===== config.mk =====
export PLATFORM = asap7
export DESIGN_NAME = speed_uart_tx
export DESIGN_NICKNAME = d
export VERILOG_FILES = /design/src/rtl/speed_uart_tx.sv
export SDC_FILE = /design/constraint.sdc
export NUM_CORES = 1
export LEC_CHECK = 0
export BUFFER_PORTS_ARGS = -buffer_cell BUFx4_ASAP7_75t_R
export CAP_MARGIN = 20
export CORE_MARGIN = 2.5
export CORE_UTILIZATION = 63
export CORNER = BC
export CTS_BUF_LIST = BUFx8_ASAP7_75t_R
export DETAILED_ROUTE_END_ITERATION = 8
export PLACE_DENSITY = 0.84
export SETUP_SLACK_MARGIN = 50.0
export SKIP_CTS_REPAIR_TIMING = 1
export SLEW_MARGIN = 0
export SYNTH_ARGS = -nofsm -noshare
export SYNTH_HDL_FRONTEND = slang
export SYNTH_SLANG_ARGS = --single-unit

===== constraint.sdc =====
# times in ps, capacitances in fF
create_clock -name clk -period 515 [get_ports clk]
set_input_delay 51.5 -clock clk [delete_from_list [all_inputs] [get_ports clk]]
set_output_delay 51.5 -clock clk [all_outputs]
set_load 2 [all_outputs]

===== src/rtl/speed_uart_tx.sv =====
// Serializes one speed record into a 4-byte UART 8N1 packet: header 0xA5, flag/speed-high, speed-low, XOR checksum.
// A one-deep holding buffer lets the next record wait while the current packet is on the line.
module speed_uart_tx #(
  parameter int WIDTH_SPEED  = 14,
  parameter int CLKS_PER_BIT = 5208
) (
  input  logic                   clk,
  input  logic                   reset,
  input  logic                   in_valid,
  output logic                   in_ready,
  input  logic [WIDTH_SPEED-1:0] speed,
  input  logic                   epass,
  output logic                   serial_data_out,
  output logic                   busy,
  output logic                   packet_done,
  output logic                   overrun
);

  localparam int              TW     = $clog2(CLKS_PER_BIT);
  localparam logic [TW-1:0]   T_LAST = TW'(CLKS_PER_BIT - 1);
  localparam logic [7:0]      HEADER = 8'hA5;

  typedef enum logic [1:0] {IDLE, START, DATA, STOP} state_t;

  state_t        state_q, state_d;
  logic [TW-1:0] timer_q, timer_d;
  logic [2:0]    bit_idx_q, bit_idx_d;
  logic [1:0]    byte_idx_q, byte_idx_d;
  logic [7:0]    shift_q, shift_d;
  logic [23:0]   pkt_q, pkt_d;
  logic [14:0]   hold_q, hold_d;
  logic          pending_q, pending_d;
  logic          serial_q, serial_d;
  logic          busy_q, busy_d;
  logic          done_q, done_d;
  logic          over_q, over_d;

  logic [13:0]   speed_ext;
  logic [7:0]    byte1, byte2, byte3;
  logic          timer_last;

  always_comb begin
    speed_ext = '0;
    speed_ext[WIDTH_SPEED-1:0] = speed;
  end

  assign byte1      = {hold_q[14], 1'b0, hold_q[13:8]};
  assign byte2      = hold_q[7:0];
  assign byte3      = HEADER ^ byte1 ^ byte2;
  assign timer_last = (timer_q == T_LAST);

  always_comb begin
    state_d    = state_q;
    timer_d    = timer_last ? '0 : timer_q + 1'b1;
    bit_idx_d  = bit_idx_q;
    byte_idx_d = byte_idx_q;
    shift_d    = shift_q;
    pkt_d      = pkt_q;
    hold_d     = hold_q;
    pending_d  = pending_q;
    serial_d   = serial_q;
    busy_d     = busy_q;
    done_d     = 1'b0;
    over_d     = in_valid && pending_q;

    // Accept and load are mutually exclusive: accept needs pending low, load needs it high.
    if (in_valid && !pending_q) begin
      pending_d = 1'b1;
      hold_d    = {epass, speed_ext};
    end

    case (state_q)
      IDLE: begin
        timer_d = '0;
        if (pending_q) begin
          pending_d  = 1'b0;
          shift_d    = HEADER;
          pkt_d      = {byte3, byte2, byte1};
          byte_idx_d = 2'd0;
          serial_d   = 1'b0;
          busy_d     = 1'b1;
          state_d    = START;
        end
      end
      START: begin
        if (timer_last) begin
          bit_idx_d = 3'd0;
          serial_d  = shift_q[0];
          state_d   = DATA;
        end
      end
      DATA: begin
        if (timer_last) begin
          shift_d = shift_q >> 1;
          if (bit_idx_q == 3'd7) begin
            serial_d = 1'b1;
            state_d  = STOP;
          end else begin
            bit_idx_d = bit_idx_q + 3'd1;
            serial_d  = shift_q[1];
          end
        end
      end
      STOP: begin
        if (timer_last) begin
          if (byte_idx_q == 2'd3) begin
            busy_d  = 1'b0;
            done_d  = 1'b1;
            state_d = IDLE;
          end else begin
            byte_idx_d = byte_idx_q + 2'd1;
            shift_d    = pkt_q[7:0];
            pkt_d      = {8'h00, pkt_q[23:8]};
            serial_d   = 1'b0;
            state_d    = START;
          end
        end
      end
      default: state_d = IDLE;
    endcase
  end

  always_ff @(posedge clk) begin
    if (reset) begin
      state_q    <= IDLE;
      timer_q    <= '0;
      bit_idx_q  <= '0;
      byte_idx_q <= '0;
      shift_q    <= '0;
      pkt_q      <= '0;
      hold_q     <= '0;
      pending_q  <= 1'b0;
      serial_q   <= 1'b1;
      busy_q     <= 1'b0;
      done_q     <= 1'b0;
      over_q     <= 1'b0;
    end else begin
      state_q    <= state_d;
      timer_q    <= timer_d;
      bit_idx_q  <= bit_idx_d;
      byte_idx_q <= byte_idx_d;
      shift_q    <= shift_d;
      pkt_q      <= pkt_d;
      hold_q     <= hold_d;
      pending_q  <= pending_d;
      serial_q   <= serial_d;
      busy_q     <= busy_d;
      done_q     <= done_d;
      over_q     <= over_d;
    end
  end

  assign in_ready        = !pending_q;
  assign serial_data_out = serial_q;
  assign busy            = busy_q;
  assign packet_done     = done_q;
  assign overrun         = over_q;

endmodule


==> results of run 1 <==
==> per-layer routing <==
layer / GRT usage [%] / part of all wire (%) / vias up
M3: 10.4 / 47 / 192
M5: 1.49 / 2.2 / 0
M1: - / - / 1423
M4: 1.96 / 9.7 / 16
M6: 0 / 0 / 0
M2: 13.8 / 41 / 1935
M7: 0 / 0 / -
==> worst max-delay path, stage by stage, from the launching register on <==
cell and delay, ps:
DFFHQNx1 68, OR2x2 61, OA22x2 68, AO21x1 40, AO33x2 36
==> final cells by class <==
class                           instances  area (um^2)  area share [%]
Inverter                               30         1.31            2.32
Timing Repair Buffer                   23         2.33            4.13
Clock buffer                            9         1.57            2.79
Clock inverter                          6        0.437           0.775
Tap cell                               66         1.92            3.41
Sequential cell                        72         21.0            37.2
Multi-Input combinational cell        265         27.9            49.4
==> cells by family (layout without fill, tap and decap cells) <==
family	Yosys count	in the layout	share of synthesized area (%)
flip-flops	72	72	39.7
buffers and inverters	61	68	7.51
AO/OA/AOI/OAI	92	92	21.0
XOR/XNOR	10	10	3.04
AND/OR/NAND/NOR	163	163	28.7
==> worst max path at each step <==
stage	startpoint	to	slack, ps	cells past startpoint
after CTS	state_q[0]	byte_idx_q[0]	237	4
after global placement	reset	timer_q[9]	230	5
after floorplan	timer_q[1]	timer_q[11]	299	5
after global routing	state_q[0]	pkt_q[1]	224	5
after detailed placement	state_q[0]	byte_idx_q[0]	229	4
final	state_q[0]	byte_idx_q[0]	231	4
==> cells in the mapped netlist (all sizes together) (6+ instances only) <==
library cell  number  area share [%]
AND2              12             2.0
OR2                9             1.7
NAND2             37             6.1
OR4               18             3.5
OR3               21             3.5
DFFHQN            72              40
AND4              15             2.9
INV               30             2.5
AO21              19             3.2
AOI211             9             3.0
XNOR2              6             1.8
AND3              31             5.1
BUF               31             5.0
NOR2              13             2.2
OAI21              7             1.5
OA211             25             5.5
AOI21             12             2.6
OA21               8             1.5
==> power by group through the flow <==
stage	sequential (mW)	clock (mW)	combinational (mW)
CTS	0.266	0.165	0.122
finish	0.266	0.166	0.122
floorplan	0.264	0	0.116
global route	0.267	0.172	0.128
global placement	0.272	0	0.121
detailed placement	0.272	0	0.122
==> state kept, by name, indices dropped and copies added, names as in the netlist <==
signal and flops:
pkt_q 24, busy 1, timer_q 13, bit_idx_q 3
state_q 2, serial_data_out 1, packet_done 1, byte_idx_q 2
overrun 1, pending_q 1, hold_q 15, shift_q 8
==> results.md, run 1 <==
- Synthesized flop and latch total: 72
- Gate power share: 22.1%
- TritonCTS clock tree: built
- CTS root buf: BUFx8
- Nets: 419
- Setup TNS: 0 ps
- Reg2reg setup slack: 231 ps
- Detailed Route Iter0 Violations: 181
- Status: completed
- RR Startpoint: state_q[0]
- Crit path time final: 284 ps
- Worst Clk Skew: 2.43 ps
- Fill cells: 394
- Placed insts: 456
- Most frequent cells in the layout: 72 x DFFHQNx1, 37 x NAND2x1, 31 x AND3x1
- Global-route wire length before repair: 1.53 mm
- Antenna cells: 0
- Routed Antenna Nets: 0
- GRT Total Usage: 5.66%
- Final Total Pwr: 554 uW
- DRT Pass-1 Iters: 4
- Detailed-route wire length: 929 um
- Final setup margin: 231 ps
- Internal: 391 uW
- Clk sink count: 72
- Post-Place Worst Slack: 229 ps
- Relative slew slack: 40.4%
- Worst Path Arrival: 322 ps
- # DRC: 0
- Clock network power share: 29.9%
- Row count: 33
- Die Wd: 14.2 um
- Maximum VDD drop: 2.46 mV
- Syn Inst Count: 398
- CTS Buffer Depth: 2
- GP Congestion: 0.553
- CP endpoint kind: register
- WL/cell: 1.97 um
- Maxcap violations: 0
- Most used flip-flop cell after synthesis: DFFHQNx1
- Synth unique cells: 37
- Vias in the first global route: 3246
- Cell Area, Synth: 52.8 um^2
- Worst setup SP type: register
- Via density: 7.57
- Largest net degree at the start of global routing: 44
- M3 wire len: 436 um
- Slew @ Worst Pin: 191 ps
- R2r worst-path depth: 4
- P&R area growth vs syn: 6.84%
- HP Start: in_valid
- Port bufs: 22
- P_sw: 163 uW
- RR Endpoint: byte_idx_q[0]
- Part of the cycle the worst path needs: 55.1%
- Final hold slack: 30.1 ps
- Dpl hpwl: 643 um
- Syn nets: 416
- Post-DP Area: 54.4 um^2
- Wl on M2: 382 um
- Core area: 80.8 um^2
- Avg Synthesized Cell Area: 0.133 um^2
- Die area: 200 um^2
- Synth warn: 1
- Grt ovf: 0
- Sw frac: 29.4%
- WS Path Type: reg -> reg
- Tightest Hold Check Type: in -> reg
- Clock network latency to the later pin of the worst-skew pair: 40 ps
- Final setup fails: 0
- Fin util: 69.8%
- Die Ht: 14.2 um
- Hold path cells: 2
- Most common cell after layout, fill and taps aside: DFFHQNx1
- Fraction of registers with async set/reset: 0%
- Layout cell share with drive strength beyond 1: 27.2%
- I/O pin cnt: 23
- Hold Fails Final Rpt: 0
- Initial core utilization: 65.4%
- Via count: 3566
- Post-Layout Cell Count: 471
- Worst EP required: 553 ps
- Crit-path max FO: 43
- H-tree lvl count: 3
- Slew Viols, Final: 0
- Worst hold endpoint: overrun
- Cell Pwr Density: 9810 nW/um^2
- Post-route cell area: 56.5 um^2
- Fmax: 3520 MHz
- Unrepaired setup endpoints after global routing: no
- Seq/Total Area, Yosys: 39.7%
- TritonCTS Buffers: 9
- Clock-pin slew on the worst setup and hold paths: 11 ps
- Wire length on M4: 90 um
- Sequential Power Share: 48.0%
- Leakage: 34.0 nW
Note: power is estimated with default switching activity, not from simulation.
==> run 2: changes to the inputs <==
==> constraint.sdc (replaced) <==
# times in ps, capacitances in fF
create_clock -name clk -period 290 [get_ports clk]
set_input_delay 29 -clock clk [delete_from_list [all_inputs] [get_ports clk]]
set_output_delay 29 -clock clk [all_outputs]
set_load 2 [all_outputs]
==> run 2 against run 1 <==
Setup slack got worse by 180 ps. Clock power rose by 100%. Die area did not move. First-iteration DRC count fell by 35%. Final cell count rose by 1.5%. Worst hold slack got worse by 25 ps. Global-route usage rose by 0.076 points. Sequential cell count did not move.
==> results.md, run 2 (synthesized netlist as in run 1, its figures left out) <==
- Dpl hpwl: 644 um (was 643 um)
- Slowest stage delay, CP: 53 ps (was 68 ps)
- Die Wd: 14.2 um (unchanged)
- Most frequent cells in the layout: 72 x DFFHQNx1, 37 x NAND2x1, 31 x AND3x1 (unchanged)
- Largest reg by FF count: pkt_q (unchanged)
- Reg2reg setup slack: 54 ps (was 231 ps)
- Row count: 33 (unchanged)
- Grt ovf: 0 (unchanged)
- Worst setup SP type: register (unchanged)
- Wire length on M4: 111 um (was 90 um)
- Worst Path Arrival: 274 ps (was 322 ps)
- Via count: 3574 (was 3566)
- Core area: 80.8 um^2 (unchanged)
- R2r worst-path depth: 5 (was 4)
- Largest register FFs: 24 (unchanged)
- GP Congestion: 0.559 (was 0.553)
- Multi-input combinational cell area: 27.9 um^2 (about the same)
- Post-DP Area: 55.0 um^2 (was 54.4 um^2)
- Worst Clk Skew: 3.03 ps (was 2.43 ps)
- Nets: 425 (was 419)
- Vias in the first global route: 3165 (was 3246)
- Fill cells: 423 (was 394)
- Clk sink count: 72 (unchanged)
- Die area: 200 um^2 (unchanged)
- # DRC: 0 (unchanged)
- Final hold slack: 5.48 ps (was 30.1 ps)
- M3 wire len: 443 um (was 436 um)
- CTS root buf: BUFx8 (unchanged)
- DRT Pass-1 Iters: 4 (unchanged)
- H-tree lvl count: 3 (unchanged)
- Relative slew slack: 60.9% (was 40.4%)
- Fmax: 4240 MHz (was 3520 MHz)
- TritonCTS clock tree: built (unchanged)
- Slew Viols, Final: 0 (unchanged)
- Layout cell share with drive strength beyond 1: 28.6% (was 27.2%)
- Leakage: 35.1 nW (was 34.0 nW)
- Via density: 7.48 (was 7.57)
- Wl on M2: 372 um (was 382 um)
- Detailed Route Iter0 Violations: 117 (was 181)
- Crit-path max FO: 24 (was 43)
- Largest regs: pkt_q x24, hold_q x15, timer_q x13 (unchanged)
- Tightest Hold Check Type: in -> reg (unchanged)
- Global-route wire length before repair: 1.52 mm (was 1.53 mm)
- Clock network latency to the later pin of the worst-skew pair: 42 ps (was 40 ps)
- Crit path max-delay cell type: DFFHQNx1 (unchanged)
- I/O pin cnt: 23 (unchanged)
- Largest net degree at the start of global routing: 31 (was 44)
- Clock-pin slew on the worst setup and hold paths: 13 ps (was 11 ps)
- GRT Total Usage: 5.74% (was 5.66%)
- WL/cell: 1.96 um (was 1.97 um)
- CP Launch Point: timer_q[0] (was state_q[0])
- Detailed-route wire length: 939 um (was 929 um)
- Status: completed (unchanged)
- RR Endpoint: byte_idx_q[0] (unchanged)
- Initial core utilization: 65.4% (unchanged)
- CTS Buffer Depth: 2 (unchanged)
- Register Area: 21.0 um^2 (unchanged)
- Routed Antenna Nets: 0 (unchanged)
- Final Total Pwr: 1.03 mW (was 554 uW)
- TritonCTS Buffers: 9 (unchanged)
- WS Path Type: reg -> reg (unchanged)
- Slew @ Worst Pin: 125 ps (was 191 ps)
- Worst EP required: 329 ps (was 553 ps)
- Setup TNS: 0 ps (unchanged)
- Port bufs: 22 (unchanged)
- Worst Setup EP: byte_idx_q[0] (unchanged)
- Final setup fails: 0 (unchanged)
- CP cell instances: OR3x2 -> OR4x2 -> OR2x6 -> AO21x1 -> AO33x2 (was OR2x2 -> OA22x2 -> AO21x1 -> AO33x2)
- Most common cell after layout, fill and taps aside: DFFHQNx1 (unchanged)
- Antenna cells: 0 (unchanged)
- CP endpoint kind: register (unchanged)
- Cell Pwr Density: 17800 nW/um^2 (was 9810 nW/um^2)
- Maxcap violations: 0 (unchanged)
- DR top layer: M5 (unchanged)
- Maximum VDD drop: 5.30 mV (was 2.46 mV)
- Unrepaired setup endpoints after global routing: no (unchanged)
- Hold Fails Final Rpt: 0 (unchanged)
- Part of the cycle the worst path needs: 81.3% (was 55.1%)
- RR Startpoint: timer_q[0] (was state_q[0])
- Die Ht: 14.2 um (unchanged)
- Post-route cell area: 57.7 um^2 (was 56.5 um^2)
- Crit path time final: 236 ps (was 284 ps)
- P&R area growth vs syn: 9.13% (was 6.84%)
## run 2: layout make-up
| class | instances | share of cell area, % |
|---|---|---|
| multi-input cells | 265 | 48.4 |
| flip-flops and latches | 72 | 36.4 |
| repair buffers | 29 | 5.06 |
| well taps | 66 | 3.34 |
| clock buffers | 10 | 3.03 |
| inverters | 30 | 2.28 |
| clock inverters | 6 | 1.44 |
## run 2: layer usage
layer / global-route usage, % / vias up
M7: 0 / -
M4: 2.70 / 15
M5: 1.02 / 0
M6: 0 / 0
M1: - / 1436
M2: 13.4 / 1886
M3: 10.9 / 237
## run 2: worst min-delay path by stage
stage	start	to	slack, ps	depth (start not counted)
finish	in_valid	overrun	5	2
global route	in_valid	overrun	4	2
CTS	in_valid	overrun	5	2
detailed placement	bit_idx_q[2]	bit_idx_q[2]	37	1
global placement	bit_idx_q[2]	bit_idx_q[2]	37	1
floorplan	in_valid	overrun	30	1
## run 2: per-stage QoR
step	instances	util, %	worst slack, ps
3_5_place_dp	462	68.1	51.4
3_3_place_gp	462	68.1	54.2
5_1_grt	478	71.3	50.9
4_1_cts	478	71.3	54.8
2_1_floorplan	398	-	73.8
6_report	478	71.3	54.3
## run 2: power by group
part	total, mW	internal, mW	switching [mW]
clock	0.335	0.172	0.162
combinational	0.227	0.116	0.112
sequential	0.467	0.431	0.0358
total	1.03	0.719	0.310
## run 2: worst max-delay path: cells and delay by family (launching register included)
family             cells  cell delay [ps]
and+or+nand+nor        3              106
AOI/OAI and AO/OA      2               70
DFF                    1               53
==> run 3: changes to the inputs <==
==> constraint.sdc (replaced) <==
# times in ps, capacitances in fF
create_clock -name clk -period 244 [get_ports clk]
set_input_delay 24.4 -clock clk [delete_from_list [all_inputs] [get_ports clk]]
set_output_delay 24.4 -clock clk [all_outputs]
set_load 2 [all_outputs]
==> run 3 against run 2 <==
Sequential share of layout area fell by 1.4 points. Worst hold slack lost 3.9 ps. Utilization up 3.1 points. Clock skew is 0.48 ps higher. Largest cell class unchanged. Die area stayed put. Routed wire length grew 13%. Combinational power grew 27%. Highest routed layer unchanged. Total power increased by 20%.
==> results.md, run 3 (synthesized netlist as in run 1, its figures left out) <==
- Die Ht: 14.2 um (unchanged)
- Vias in the first global route: 3209 (was 3165)
- Hold Fails Final Rpt: 0 (unchanged)
- P_sw: 355 uW (was 310 uW)
- Via count: 3860 (was 3574)
- Largest reg by FF count: pkt_q (unchanged)
- Detailed Route Iter0 Violations: 132 (was 117)
- Worst setup SP type: register (unchanged)
- Register Area: 21.0 um^2 (about the same)
- Part of the cycle the worst path needs: 87.8% (was 81.3%)
- Maximum VDD drop: 7.16 mV (was 5.30 mV)
- Worst EP required: 274 ps (was 329 ps)
- Internal: 876 uW (was 719 uW)
- DRT Pass-1 Iters: 4 (unchanged)
- Clock network power share: 31.4% (was 32.5%)
- Worst hold endpoint: overrun (unchanged)
- WS Path Type: reg -> reg (unchanged)
- WL/cell: 2.11 um (was 1.96 um)
- CP endpoint kind: register (unchanged)
- CTS root buf: BUFx8 (unchanged)
- TritonCTS clock tree: built (unchanged)
- Clock network latency to the later pin of the worst-skew pair: 41 ps (was 42 ps)
- Gate power share: 23.4% (was 22.1%)
- Final setup fails: 0 (unchanged)
- Sequential Power Share: 45.2% (was 45.4%)
- Fmax: 4670 MHz (was 4240 MHz)
- RR Endpoint: pkt_q[5] (was byte_idx_q[0])
- Relative slew slack: 72.1% (was 60.9%)
- Cell Pwr Density: 20500 nW/um^2 (was 17800 nW/um^2)
- Antenna cells: 0 (unchanged)
- Post-route cell area: 60.2 um^2 (was 57.7 um^2)
- Grt ovf: 0 (unchanged)
- Core area: 80.8 um^2 (unchanged)
- Nets: 450 (was 425)
- R2r worst-path depth: 6 (was 5)
- Multi-input combinational cell area: 28.9 um^2 (was 27.9 um^2)
- Unrepaired setup endpoints after global routing: yes (was no)
- Crit path time final: 214 ps (was 236 ps)
- H-tree lvl count: 3 (unchanged)
- Global-route wire length before repair: 1.52 mm (unchanged)
- TritonCTS Buffers: 9 (unchanged)
- RR Startpoint: timer_q[2] (was timer_q[0])
- Post-DP Area: 55.8 um^2 (was 55.0 um^2)
- Reg2reg setup slack: 30 ps (was 54 ps)
- Sw frac: 28.8% (was 30.1%)
- Worst Path Arrival: 244 ps (was 274 ps)
- Die area: 200 um^2 (unchanged)
- Layout cell share with drive strength beyond 1: 34.3% (was 28.6%)
- Largest regs: pkt_q x24, hold_q x15, timer_q x13 (unchanged)
- Row count: 33 (unchanged)
- I/O pin cnt: 23 (unchanged)
- Fill cells: 393 (was 423)
- Worst Clk Skew: 3.51 ps (was 3.03 ps)
- Most common cell after layout, fill and taps aside: DFFHQNx1 (unchanged)
- Slew @ Worst Pin: 89.3 ps (was 125 ps)
- Detailed-route wire length: 1.06 mm (was 939 um)
- Crit-path max FO: 7 (was 24)
- Dpl hpwl: 649 um (was 644 um)
- Initial core utilization: 65.4% (unchanged)
- HP Start: in_valid (unchanged)
- Largest register FFs: 24 (unchanged)
- Maxcap violations: 0 (unchanged)
- GRT Total Usage: 5.66% (was 5.74%)
- # DRC: 0 (unchanged)
- Largest net degree at the start of global routing: 42 (was 31)
- Most frequent cells in the layout: 69 x DFFHQNx1, 36 x NAND2x1, 30 x INVx1, 30 x AND3x1, 25 x OA211x2 (was 72 x DFFHQNx1, 37 x NAND2x1, 31 x AND3x1)
- Clock-pin slew on the worst setup and hold paths: 13 ps (about the same)
- P&R area growth vs syn: 13.9% (was 9.13%)
- Setup TNS: 0 ps (unchanged)
- Tightest Hold Check Type: in -> reg (unchanged)
- GP Congestion: 0.573 (was 0.559)
- Routed Antenna Nets: 0 (unchanged)
- Status: completed (unchanged)
- Via density: 7.67 (was 7.48)
- CTS Buffer Depth: 2 (unchanged)
- Clk sink count: 72 (unchanged)
- Slew Viols, Final: 0 (unchanged)
- Hold path cells: 2 (unchanged)
- Leakage: 38.7 nW (was 35.1 nW)
- Die Wd: 14.2 um (unchanged)
- Port bufs: 22 (unchanged)
==> run 3: worst max path at each step <==
stage	slack [ps]	from	depth (start not counted)	endpoint
after detailed placement	24	timer_q[1]	5	byte_idx_q[0]
after global placement	26	timer_q[1]	5	byte_idx_q[0]
after global routing	26	timer_q[2]	6	pkt_q[5]
after CTS	29	timer_q[1]	5	byte_idx_q[0]
final	30	timer_q[2]	6	pkt_q[5]
after floorplan	31	timer_q[0]	6	timer_q[11]
==> run 3: final cells by class <==
type,count,share of cell area [%]
Sequential cell,72,35.0
Inverter,30,2.18
Clock buffer,11,3.20
Clock inverter,5,0.606
Multi-Input combinational cell,270,48.0
Tap cell,66,3.20
Timing Repair Buffer,49,7.83
==> run 3: metal layers <==
| layer | track usage, % | routed length (um) | share of wire, % |
|---|---|---|---|
| M2 | 13.7 | 392 | 37 |
| M3 | 10.2 | 508 | 48 |
| M4 | 2.38 | 137 | 13 |
| M5 | 1.40 | 21 | 2.0 |
| M6 | 0 | 0 | 0 |
| M7 | 0 | 0 | 0 |
==> run 3: worst max-delay path: stages, from the launching register on <==
cell and delay [ps]:
DFFHQNx1 48, OR3x2 33, OR4x2 43, BUFx3 21, NOR2x2 14, OR3x1 17
AND4x1 24
==> run 3: power by group through the flow <==
stage / sequential [mW] / combinational, mW / clock, mW
6_report: 0.557 / 0.288 / 0.386
5_1_grt: 0.559 / 0.300 / 0.397
4_1_cts: 0.555 / 0.277 / 0.384
3_5_place_dp: 0.567 / 0.276 / 0
3_3_place_gp: 0.567 / 0.273 / 0
2_1_floorplan: 0.557 / 0.248 / 0
==> run 3: through the flow <==
| step | hold WS (ps) | setup WS [ps] | power, mW | utilization, % | instances |
|---|---|---|---|---|---|
| 2_1_floorplan | 24.9 | 31.3 | 0.805 | - | 398 |
| 3_3_place_gp | 36.4 | 26.2 | 0.841 | 69.0 | 468 |
| 3_5_place_dp | 36.4 | 23.6 | 0.844 | 69.0 | 468 |
| 4_1_cts | 1.47 | 29.0 | 1.22 | 71.8 | 484 |
| 5_1_grt | 0.934 | 25.8 | 1.26 | 74.4 | 503 |
| 6_report | 1.54 | 29.7 | 1.23 | 74.4 | 503 |
